File: src/rtl/tile_pkg.sv
// tile_pkg -- shared definitions for the tile matching game controller.
//   NUM_TILES : default board size in tiles (even)
//   SYM_W     : default symbol width per tile
//   MOVES_W   : width of the completed-attempt counter
//   state_e   : controller FSM states
package tile_pkg;
  localparam int NUM_TILES = 10;
  localparam int SYM_W     = 3;
  localparam int MOVES_W   = 8;

  typedef enum logic [2:0] {
    IDLE,
    PICK1,
    PICK2,
    COMPARE,
    HOLD,
    DONE
  } state_e;
endpackage

File: src/rtl/tile_match_ctrl_hold_timer.sv
// hold_timer -- down-counter that times the mismatch display window.
//   clk_i   : clock (rising edge)
//   rst_i   : synchronous active-high reset
//   load_i  : preload so that done_o rises after HOLD_CYCLES counting cycles
//   count_i : decrement enable
//   done_o  : high when the count has reached zero
module hold_timer #(
  parameter int HOLD_CYCLES = 4
) (
  input  logic clk_i,
  input  logic rst_i,
  input  logic load_i,
  input  logic count_i,
  output logic done_o
);
  localparam int W = $clog2(HOLD_CYCLES + 1);
  // done is sampled in the same cycle as the count, so the last counting
  // cycle is the one that sees zero: preload with HOLD_CYCLES-1.
  localparam logic [W-1:0] LOAD_VAL = W'(HOLD_CYCLES - 1);

  logic [W-1:0] cnt_q, cnt_d;

  always_comb begin
    cnt_d = cnt_q;
    if (load_i)                        cnt_d = LOAD_VAL;
    else if (count_i && cnt_q != '0)   cnt_d = cnt_q - W'(1);
  end

  always_ff @(posedge clk_i) begin
    if (rst_i) cnt_q <= '0;
    else       cnt_q <= cnt_d;
  end

  assign done_o = (cnt_q == '0);
endmodule

File: src/rtl/tile_match_ctrl.sv
// tile_match_ctrl -- memory/pairs game controller.
//   CLOCK_50       : clock (rising edge)
//   reset          : synchronous active-high reset
//   start          : new game request (honoured in IDLE/DONE only)
//   board_sym      : symbol per tile, tile i at [i*SYM_W +: SYM_W]
//   sel_valid/sel_tile/sel_ready : tile pick handshake
//   revealed       : face-up mask
//   matched        : permanently matched mask
//   moves          : completed pair attempts, saturating
//   match_pulse / mismatch_pulse : one-cycle result strobes
//   game_over      : high in DONE
module tile_match_ctrl #(
  parameter int NUM_TILES   = tile_pkg::NUM_TILES,
  parameter int SYM_W       = tile_pkg::SYM_W,
  parameter int HOLD_CYCLES = 25_000_000
) (
  input  logic                         CLOCK_50,
  input  logic                         reset,
  input  logic                         start,
  input  logic [NUM_TILES*SYM_W-1:0]   board_sym,
  input  logic                         sel_valid,
  input  logic [3:0]                   sel_tile,
  output logic                         sel_ready,
  output logic [NUM_TILES-1:0]         revealed,
  output logic [NUM_TILES-1:0]         matched,
  output logic [tile_pkg::MOVES_W-1:0] moves,
  output logic                         match_pulse,
  output logic                         mismatch_pulse,
  output logic                         game_over
);
  import tile_pkg::*;

  state_e                          state_q, state_d;
  logic [NUM_TILES-1:0][SYM_W-1:0] sym_q;
  logic [3:0]                      pick1_q, pick1_d, pick2_q, pick2_d;
  logic [NUM_TILES-1:0]            revealed_q, revealed_d, matched_q, matched_d;
  logic [MOVES_W-1:0]              moves_q, moves_d;
  logic                            match_q, match_d, mismatch_q, mismatch_d;

  logic                 tile_ok, take_pick, start_ok, sym_eq, all_matched;
  logic                 hold_load, hold_cnt, hold_done;
  logic [NUM_TILES-1:0] pair_mask;

  // Pick qualification; the range test short-circuits the matched lookup.
  assign tile_ok   = ({1'b0, sel_tile} < 5'(NUM_TILES));
  assign take_pick = sel_valid && sel_ready && tile_ok && !matched_q[sel_tile] &&
                     !(state_q == PICK2 && sel_tile == pick1_q);
  assign start_ok  = start && (state_q == IDLE || state_q == DONE);

  // Compare against the board captured at start, never the live input.
  assign sym_eq      = (sym_q[pick1_q] == sym_q[pick2_q]);
  assign pair_mask   = (NUM_TILES'(1) << pick1_q) | (NUM_TILES'(1) << pick2_q);
  assign all_matched = &(matched_q | pair_mask);

  // State register
  always_ff @(posedge CLOCK_50) begin
    if (reset) state_q <= IDLE;
    else       state_q <= state_d;
  end

  // Next state
  always_comb begin
    state_d = state_q;
    unique case (state_q)
      IDLE, DONE: if (start)     state_d = PICK1;
      PICK1:      if (take_pick) state_d = PICK2;
      PICK2:      if (take_pick) state_d = COMPARE;
      COMPARE: begin
        if (!sym_eq)          state_d = HOLD;
        else if (all_matched) state_d = DONE;
        else                  state_d = PICK1;
      end
      HOLD:       if (hold_done) state_d = PICK1;
      default:    state_d = IDLE;
    endcase
  end

  // State-decoded outputs
  always_comb begin
    sel_ready = (state_q == PICK1) || (state_q == PICK2);
    game_over = (state_q == DONE);
    hold_load = (state_q == COMPARE) && !sym_eq;
    hold_cnt  = (state_q == HOLD);
  end

  // Board / mask / counter next state
  always_comb begin
    revealed_d = revealed_q;
    matched_d  = matched_q;
    moves_d    = moves_q;
    pick1_d    = pick1_q;
    pick2_d    = pick2_q;
    match_d    = 1'b0;
    mismatch_d = 1'b0;
    if (start_ok) begin
      revealed_d = '0;
      matched_d  = '0;
      moves_d    = '0;
      pick1_d    = '0;
      pick2_d    = '0;
    end
    if (take_pick) begin
      revealed_d[sel_tile] = 1'b1;
      if (state_q == PICK1) pick1_d = sel_tile;
      else                  pick2_d = sel_tile;
    end
    if (state_q == COMPARE) begin
      if (moves_q != '1) moves_d = moves_q + MOVES_W'(1);
      if (sym_eq) begin
        matched_d = matched_q | pair_mask;
        match_d   = 1'b1;
      end else begin
        mismatch_d = 1'b1;
      end
    end
    // Only the mismatched pair flips back; matched tiles never sit in HOLD.
    if (state_q == HOLD && hold_done) revealed_d = revealed_q & ~pair_mask;
  end

  always_ff @(posedge CLOCK_50) begin
    if (reset) begin
      sym_q      <= '0;
      revealed_q <= '0;
      matched_q  <= '0;
      moves_q    <= '0;
      pick1_q    <= '0;
      pick2_q    <= '0;
      match_q    <= 1'b0;
      mismatch_q <= 1'b0;
    end else begin
      if (start_ok) sym_q <= board_sym;
      revealed_q <= revealed_d;
      matched_q  <= matched_d;
      moves_q    <= moves_d;
      pick1_q    <= pick1_d;
      pick2_q    <= pick2_d;
      match_q    <= match_d;
      mismatch_q <= mismatch_d;
    end
  end

  hold_timer #(.HOLD_CYCLES(HOLD_CYCLES)) u_hold (
    .clk_i   (CLOCK_50),
    .rst_i   (reset),
    .load_i  (hold_load),
    .count_i (hold_cnt),
    .done_o  (hold_done)
  );

  assign revealed       = revealed_q;
  assign matched        = matched_q;
  assign moves          = moves_q;
  assign match_pulse    = match_q;
  assign mismatch_pulse = mismatch_q;
endmodule

File: config.mk
export PLATFORM = asap7
export DESIGN_NAME = tile_match_ctrl
export DESIGN_NICKNAME = d
export VERILOG_FILES = /design/src/rtl/tile_pkg.sv /design/src/rtl/tile_match_ctrl_hold_timer.sv /design/src/rtl/tile_match_ctrl.sv
export SDC_FILE = /design/constraint.sdc
export NUM_CORES = 1
export LEC_CHECK = 0
export ABC_CLOCK_PERIOD_IN_PS = 660
export BUFFER_PORTS_ARGS = -buffer_cell BUFx2_ASAP7_75t_R
export CAP_MARGIN = 25
export CORE_MARGIN = 2
export CORE_UTILIZATION = 35
export CORNER = WC
export DETAILED_ROUTE_END_ITERATION = 10
export HOLD_SLACK_MARGIN = 8.0
export SLEW_MARGIN = 40
export SYNTH_ARGS = -nofsm -noshare
export SYNTH_HDL_FRONTEND = slang
export SYNTH_SLANG_ARGS = --single-unit
File: constraint.sdc
# times in ps, capacitances in fF
create_clock -name CLOCK_50 -period 660 [get_ports CLOCK_50]
set_input_delay 0 -clock CLOCK_50 [delete_from_list [all_inputs] [get_ports CLOCK_50]]
set_output_delay 0 -clock CLOCK_50 [all_outputs]
set_load 1 [all_outputs]
==> impl_metrics.tcl, run 1 <==
set metrics [dict create \
    start_util_pct 36.1 \
    skew_ps 6.78 \
    rsz0062_at_grt "false" \
    syn_nets 725 \
    track_usage_pct 6.12 \
    final_net_count 829 \
    fillCellCount 1143 \
    coreArea_um2 233 \
    tns_ps 0 \
    grt_pass1_wl_mm 3.06 \
    multi_input_comb_area_um2 45.9 \
    clk_latency_ps 97 \
    cts.sinks 96 \
    peakVddDrop_mv 1.12 \
    h-tree-depth 3 \
    gr-total-overflow 0 \
    r2r_start "pick1_q[1]" \
    cts_buffers 9 \
    hold-worst-slack_ps 11.9 \
    period_needed_ps 596 \
    cap_violations 0 \
    drc_errors 0 \
    crit_fanout 23 \
    dieWidth_um 19.5 \
    cp_cell_sequence "BUFx6f > NAND2x1 > OA211x2 > OA21x2 > OR3x1 > XOR2x2 > OA31x2 > BUFx2 > OA21x2" \
    power.switching_uw 119 \
    clockBufferDepth 2 \
    worst_setup_path_end_kind "flip-flop" \
    slew_viol_final 0 \
    startpoint_type "flip-flop" \
    regArea_um2 28.0 \
    cpMostUsedCell "OA21x2" \
    crit_buf_inv 2 \
    r2r_end "u_hold.cnt_q[12]" \
    synth_common_cells "DFFHQNx1, OA211x2, BUFx2" \
    path_clk_slew_ps 41 \
    reg2reg_depth 9 \
    syn_avg_cell_area_um2 0.122 \
    crit_type "flip-flop to flip-flop" \
    synth_top_area_share_pct 33.3 \
    yosys_warnings 1 \
    hold_viol_final 0 \
    p_seq_share_pct 43.6 \
    run_status "finished, final reports clean" \
    diodes 0 \
    dp_hpwl_mm 1.44 \
    synth-main-ff-cell "DFFHQNx1" \
    wl_per_cell_um 2.18 \
    post_cts_resized 0 \
    synth_cells 687 \
    drt_iter0_markers 171 \
    arrival_ps 672 \
    ys_types 36 \
    rows 56 \
    hold_path.class "primary input to flip-flop" \
    area.growth.synth_to_final_pct 14.0 \
    ys_seq_area_share_pct 33.3 \
    drive_gt1_share_pct 50.0 \
    async_flop_share_pct 0 \
    fmax_mhz 1680 \
    ant_nets 0 \
    grt_max_degree 41 \
    critPathTopFamily "compound AO/OA/AOI/OAI gates" \
    cts-root-buf "BUFx4" \
    r2r_slack_ps 64 \
    setup_viol 0 \
    dieArea_um2 380 \
    wirelength_mm 1.98 \
    p_clk_share_pct 23.2 \
    ios 70 \
    hold_buffers 90 \
    p_per_area_nw_per_um2 4080 \
    io_buffers 69 \
    synth_area_um2 84.0 \
    synth.most_common_cell "DFFHQNx1" \
    hp-start "sel_tile[1]" \
    tightest_slew_ps 150 \
    p_comb_share_pct 33.2 \
    cpPeakStageDelay_ps 123 \
    min_period_over_period_pct 90.4 \
    hold_end "revealed[8]" \
    synth.largest_area_cell "DFFHQNx1" \
    holdPathStages 4 \
    p_leak_nw 1330 \
    internal_power_uw 270 \
    vias_per_cell 7.03 \
    synth_area_leaders "DFFHQNx1, OA211x2, NAND2x1" \
    required_ps 736 \
    ys_seq_elements 96 \
    grt_pass1_vias 5999 \
    p_sw_share_pct 30.6 \
    cts_setup_buffers 0 \
    gp_congestion 0.568 \
    cts_tree "built" \
    slew_headroom_pct 53.2 \
    die_h_um 19.5 \
    critical_path.slowest_cell "DFFHQNx2" \
    first_pass_iters 4 \
    dr_total_vias 6384 \
]
## state kept, by name, indices dropped and copies added (netlist names)
name	count
revealed	10
u_hold.cnt_q	25
state_q	3
matched	10
match_pulse	1
sym_q	30
pick2_q	4
pick1_q	4
moves	8
mismatch_pulse	1
## metrics by stage
| stage | worst slack (ps) | power, mW | area (um2) | cells | util [%] |
|---|---|---|---|---|---|
| 6_report | 63.7 | 0.390 | 95.7 | 908 | 41.1 |
| 5_1_grt | 43.9 | 0.402 | 95.7 | 908 | 41.1 |
| 4_1_cts | 66.1 | 0.390 | 95.4 | 905 | 41.0 |
| 3_5_place_dp | 72.1 | 0.293 | 86.7 | 799 | 37.3 |
| 3_3_place_gp | 78.7 | 0.292 | 86.4 | 797 | 37.1 |
| 2_1_floorplan | 127 | 0.290 | 84.0 | 687 | - |
## worst register-to-register path: cells and delay by family, from the launching register on
kind	cells	stage delay [ps]
DFF	1	123
AOI/OAI and AO/OA	4	206
and+or+nand+nor	2	72
xor gates and xnor gates	1	53
buffers and inverters	2	123
## logic make-up after synthesis
kind of cell	Yosys count	share of synthesized area, %
compound gates	178	24.1
xor+xnor	25	4.77
buf+inv	150	12.0
flops	96	33.3
simple gates	238	25.8
## worst max-delay path by stage
stage	start	to	slack, ps	depth (start not counted)
2_1_floorplan	pick1_q[1]	u_hold.cnt_q[6]	127	10
3_3_place_gp	pick1_q[1]	u_hold.cnt_q[2]	79	9
3_5_place_dp	pick1_q[1]	u_hold.cnt_q[0]	72	9
4_1_cts	pick1_q[1]	u_hold.cnt_q[0]	66	9
5_1_grt	pick1_q[1]	revealed[0]	44	10
6_report	pick1_q[1]	u_hold.cnt_q[12]	64	9
## layout make-up
class	count	share of cell area [%]
clock buffer	16	2.19
tap	112	3.41
timing repair buffer	179	14.1
inverter	64	3.00
multi-input combinational	441	48.0
sequential	96	29.3
## layout by cell type (no fill, tap or decap), types with 2 or more instances in the layout
cell type	netlist	final
BUFx6f	4	5
XOR2x2	6	6
AO32x1	16	16
AND4x1	9	9
AND5x1	3	3
OR4x1	18	18
OAI21x1	7	7
DFFHQNx1	96	94
NAND2x1	62	62
OR5x1	4	4
AO33x2	2	2
XNOR2x2	19	19
INVx2	2	3
OA21x2	40	40
AND2x2	27	27
INVx1	61	60
OR3x1	42	42
NOR2x1	18	18
OA22x2	2	2
AO21x1	15	14
BUFx10	0	2
AND3x1	23	23
BUFx5	0	2
AOI21x1	25	25
BUFx2	64	174
OR2x2	30	30
DFFHQNx2	0	2
OA211x2	66	66
BUFx4	0	9
## power by group through the flow
stage               Clock, mW  Combinational (mW)  Sequential [mW]
finish                 0.0906               0.130            0.170
global route           0.0959               0.135            0.171
CTS                    0.0918               0.128            0.170
detailed placement          0               0.117            0.176
global placement            0               0.116            0.176
floorplan                   0               0.118            0.172
## per-layer routing
layer	track usage, %	share of wire (%)	wire (um)
M2	14.0	41	805
M3	12.1	47	938
M4	1.65	8.0	158
M5	2.05	3.8	75
M6	0	0	0
M7	0	0	0
No activity file was read; power rests on OpenSTA's default activity.
==> run 2, diff against run 1 <==
--- a/config.mk
+++ b/config.mk
@@ -8,6 +8,7 @@
 export ABC_CLOCK_PERIOD_IN_PS = 660
 export BUFFER_PORTS_ARGS = -buffer_cell BUFx2_ASAP7_75t_R
 export CAP_MARGIN = 25
+export CORE_ASPECT_RATIO = 1.25
 export CORE_MARGIN = 2
 export CORE_UTILIZATION = 35
 export CORNER = WC
==> impl_metrics.tcl, run 2 (synthesized netlist as in run 1, its figures left out) <==
set metrics [dict create \
    cts_buffers 9 \
    dr_total_vias 6454 \
    dp.cells 814 \
    cts_tree "built" \
    tns_ps 0 \
    clockBufferDepth 2 \
    h-tree-depth 3 \
    dp_hpwl_mm 1.49 \
    run_status "finished, final reports clean" \
    crit_type "flip-flop to flip-flop" \
    track_usage_pct 6.20 \
    area.growth.synth_to_final_pct 16.1 \
    multi_input_comb_area_um2 45.9 \
    vias_per_cell 6.95 \
    gr-total-overflow 0 \
    final_cells 929 \
    min_period_over_period_pct 93.1 \
    dieArea_um2 381 \
    final_cell_mix "BUFx2, DFFHQNx1, OA211x2, NAND2x1, INVx1" \
    grt_pass1_wl_mm 3.10 \
    final_net_count 836 \
    p_per_area_nw_per_um2 4150 \
    wl_per_cell_um 2.15 \
    tightest_slew_ps 186 \
    arrival_ps 695 \
    regArea_um2 28.0 \
    reg_top3 "sym_q (30), u_hold.cnt_q (25)" \
    grt_max_degree 33 \
    r2r_slack_ps 46 \
    grt_pass1_vias 6223 \
    dpl_cell_area_um2 87.1 \
    skew_ps 8.43 \
    drive_gt1_share_pct 50.4 \
    dieWidth_um 17.9 \
    crit_fanout 22 \
    worst_setup_path_end_kind "flip-flop" \
    rsz0062_at_grt "false" \
    hold_buffers 98 \
    cts-root-buf "BUFx4" \
    slew_viol_final 0 \
    cap_violations 0 \
    layout.cells.most_common "BUFx2" \
    p_leak_nw 1340 \
    period_needed_ps 614 \
    finish.utilization_pct 41.6 \
    diodes 0 \
    cts_setup_buffers 0 \
    slew_headroom_pct 41.9 \
    drt_iter0_markers 125 \
    setup_viol 0 \
    rows 63 \
    drc_errors 0 \
    peakVddDrop_mv 1.50 \
    hold_path.class "primary input to flip-flop" \
    io_buffers 69 \
    regMostFlops "sym_q" \
    gp_congestion 0.573 \
    fmax_mhz 1630 \
    ant_nets 0 \
    coreArea_um2 234 \
    hold_viol_final 0 \
    ios 70 \
    startpoint_type "flip-flop" \
    path_clk_slew_ps 48 \
    fillCellCount 1213 \
    cts.sinks 96 \
    post_cts_resized 0 \
    start_util_pct 35.9 \
    clk_latency_ps 102 \
    total_power_uw 405 \
    largest_register_ffs 30 \
    first_pass_iters 4 \
    die_h_um 21.3 \
    wirelength_mm 1.99 \
    fin_area_um2 97.5 \
    required_ps 741 \
]
-- run 2: critical path, stage by stage (launching register included) --
cell,delay (ps)
DFFHQNx2,138
BUFx6f,59
XNOR2x2,52
NOR2x1,17
AND4x1,27
OR4x1,91
OR2x2,64
OR4x1,61
BUFx2,33
AOI21x1,16
BUFx2,35
-- run 2: layout make-up --
class	instances	area share, %
multi-input combinational	441	47.1
tap	126	3.77
timing repair buffer	186	14.1
clock inverter	4	1.32
inverter	64	2.95
sequential	96	28.7
clock buffer	12	1.96
-- run 2: metal layers --
metal  track usage (%)  wire length [um]  up-vias
M3                14.1              1060      311
M4                2.04               140       62
M6                   0                 0        0
M7                   0                 0        -
M1                   -                 -     2568
M2                12.2               738     3513
M5                1.41                53        0
-- run 2: stage by stage --
step / setup slack [ps] / hold WS [ps]
2_1_floorplan: 127 / 17.5
3_3_place_gp: 75.3 / 56.2
3_5_place_dp: 63.5 / 56.2
4_1_cts: 52.8 / 10.2
5_1_grt: 33.7 / 10.1
6_report: 45.8 / 15.4
-- run 2: power by group --
group          leakage (nW)  total [mW]  internal (mW)  switching, mW
sequential              251       0.170          0.157         0.0126
combinational          1050       0.132         0.0669         0.0638
clock                  46.0       0.103         0.0497         0.0533
total                  1340       0.405          0.274          0.130
-- run 2: final timing paths --
kind                             startpoint          end  cells after the start
worst max-delay path             pick1_q[1]  revealed[0]                     10
worst min-delay path            sel_tile[2]   pick2_q[2]                      5
worst max register to register   pick1_q[1]  revealed[0]                     10
worst min register to register   matched[9]   matched[9]                      1
==> run 3, diff against run 2 <==
--- a/config.mk
+++ b/config.mk
@@ -17,4 +17,6 @@
 export SLEW_MARGIN = 40
 export SYNTH_ARGS = -nofsm -noshare
 export SYNTH_HDL_FRONTEND = slang
+export SYNTH_HIERARCHICAL = 1
+export SYNTH_MINIMUM_KEEP_SIZE = 0
 export SYNTH_SLANG_ARGS = --single-unit
==> impl_metrics.tcl, run 3 <==
set metrics [dict create \
    drc_errors 0 \
    peakVddDrop_mv 2.82 \
    fmax_mhz 1610 \
    skew_ps 7.25 \
    path_clk_slew_ps 41 \
    dieWidth_um 18.3 \
    clockBufferDepth 2 \
    r2r_end "u_hold/cnt_q[24]" \
    die_h_um 21.9 \
    gr-total-overflow 0 \
    period_needed_ps 621 \
    p_leak_nw 1400 \
    track_usage_pct 6.37 \
    ios 70 \
    wl_per_cell_um 2.17 \
    diodes 0 \
    dp_hpwl_mm 1.54 \
    ys_seq_area_share_pct 31.1 \
    synth-main-ff-cell "DFFHQNx1" \
    synth_cells 731 \
    syn_nets 769 \
    synth_common_cells "DFFHQNx1, INVx1, OA211x2" \
    dieArea_um2 402 \
    wirelength_mm 2.13 \
    p_per_area_nw_per_um2 7550 \
    layout.cells.most_common "BUFx2" \
    crit_type "flip-flop to flip-flop" \
    slew_headroom_pct 45.4 \
    wl_m3_mm 1.07 \
    grt_max_degree 54 \
    final_net_count 885 \
    dr_total_vias 6905 \
    tns_ps 0 \
    synth_area_leaders "DFFHQNx1, OA211x2, NAND2x1" \
    cts-root-buf "BUFx4" \
    gp_congestion 0.565 \
    synth_area_um2 89.9 \
    synth.largest_area_cell "DFFHQNx1" \
    rows 65 \
    final_cell_mix "BUFx2, DFFHQNx1, INVx1, OA211x2, NAND2x1" \
    regMostFlops "sym_q" \
    ys_types 48 \
    yosys_warnings 33 \
    reg2reg_depth 10 \
    grt_pass1_wl_mm 3.34 \
    tightest_slew_ps 175 \
    setup_viol 0 \
    critPathLaunch "pick1_q[0]" \
    run_status "finished, final reports clean" \
    crit_end "u_hold/cnt_q[24]" \
    async_flop_share_pct 0 \
    grt_pass1_vias 6413 \
    cts_buffers 9 \
    startpoint_type "flip-flop" \
    syn_avg_cell_area_um2 0.123 \
    cap_violations 0 \
    required_ps 734 \
    h-tree-depth 3 \
    ant_nets 0 \
    min_period_over_period_pct 94.2 \
    post_cts_resized 0 \
    hold-worst-slack_ps 15.0 \
    hold_path.class "primary input to flip-flop" \
    area.growth.synth_to_final_pct 14.0 \
    drt_iter0_markers 173 \
    vias_per_cell 7.03 \
    rsz0062_at_grt "false" \
    r2r_slack_ps 39 \
    cts_tree "built" \
    largest_register_ffs 30 \
    slew_viol_final 0 \
    clk_latency_ps 99 \
    ys_seq_elements 96 \
    io_buffers 69 \
    coreArea_um2 250 \
    routedLengthm2_um 840 \
    first_pass_iters 4 \
    drive_gt1_share_pct 48.8 \
    hold_viol_final 0 \
    synth_top_area_share_pct 31.1 \
    worst_setup_path_end_kind "flip-flop" \
    cts.sinks 96 \
    start_util_pct 35.9 \
    crit_fanout 15 \
    hp-start "start" \
    arrival_ps 696 \
    reg_top3 "sym_q (30), u_hold/cnt_q (25)" \
    wl_m4_um 157 \
    r2r_start "pick1_q[0]" \
    synth.most_common_cell "DFFHQNx1" \
]
run 3: per-layer routing:
| layer | GRT usage (%) | vias to the layer above | part of all wire (%) |
|---|---|---|---|
| M1 | - | 2774 | - |
| M2 | 13.5 | 3796 | 39 |
| M3 | 13.2 | 281 | 50 |
| M4 | 2.07 | 54 | 7.4 |
| M5 | 2.01 | 0 | 3.0 |
| M6 | 0 | 0 | 0 |
| M7 | 0 | - | 0 |
run 3: cells by family after synthesis:
logic type                synth area share, %
and+or+nand+nor                          26.4
xor gates and xnor gates                 3.44
AOI/OAI and AO/OA                        27.0
buffers and inverters                    12.0
DFF                                      31.1
run 3: timing repair:
item | 4_1_cts | 5_1_grt
setup buffers | 0 | 0
hold buffers | 92 | 0
endpoints found under the hold margin | 54 | 0
run 3: layout make-up:
cell class / instances / area (um2)
inverter: 79 / 3.50
sequential: 96 / 28.0
clock buffer: 16 / 1.95
tap: 130 / 3.79
fill: 1317 / 148
timing repair buffer: 186 / 14.1
multi-input combinational: 475 / 51.1
run 3: critical path, stage by stage, from the launching register on:
cell,delay [ps]
DFFHQNx1,113
INVx1,62
OA211x2,77
OA21x2,38
OR3x1,47
XOR2x2,61
OA31x2,71
BUFx6f,47
INVx1,21
AND2x2,33
AOI221x1,21
run 3: worst min-delay path by stage:
stage,cells past startpoint,end
final,4,moves[7]
after floorplan,2,revealed[0]
after global placement,2,sym_q[16]
after CTS,4,moves[7]
after global routing,4,revealed[9]
after detailed placement,2,sym_q[16]
run 3: metrics by stage:
stage          total power [mW]  utilization, %  cells  worst slack [ps]  cell area, um2
2_1_floorplan             0.648               -    731              57.3            89.9
6_report                  0.774            40.9    982              38.6             102
3_5_place_dp              0.679            37.5    874              49.4            93.8
3_3_place_gp              0.675            37.4    871              57.9            93.5
4_1_cts                   0.776            40.9    982              40.5             102
5_1_grt                   0.804            40.9    982              13.4             102
run 3: power by group:
part / total, mW / switching (mW) / leakage (nW) / internal, mW
combinational: 0.462 / 0.234 / 1110 / 0.227
clock: 0.0858 / 0.0441 / 34.2 / 0.0416
sequential: 0.226 / 0.0296 / 252 / 0.196
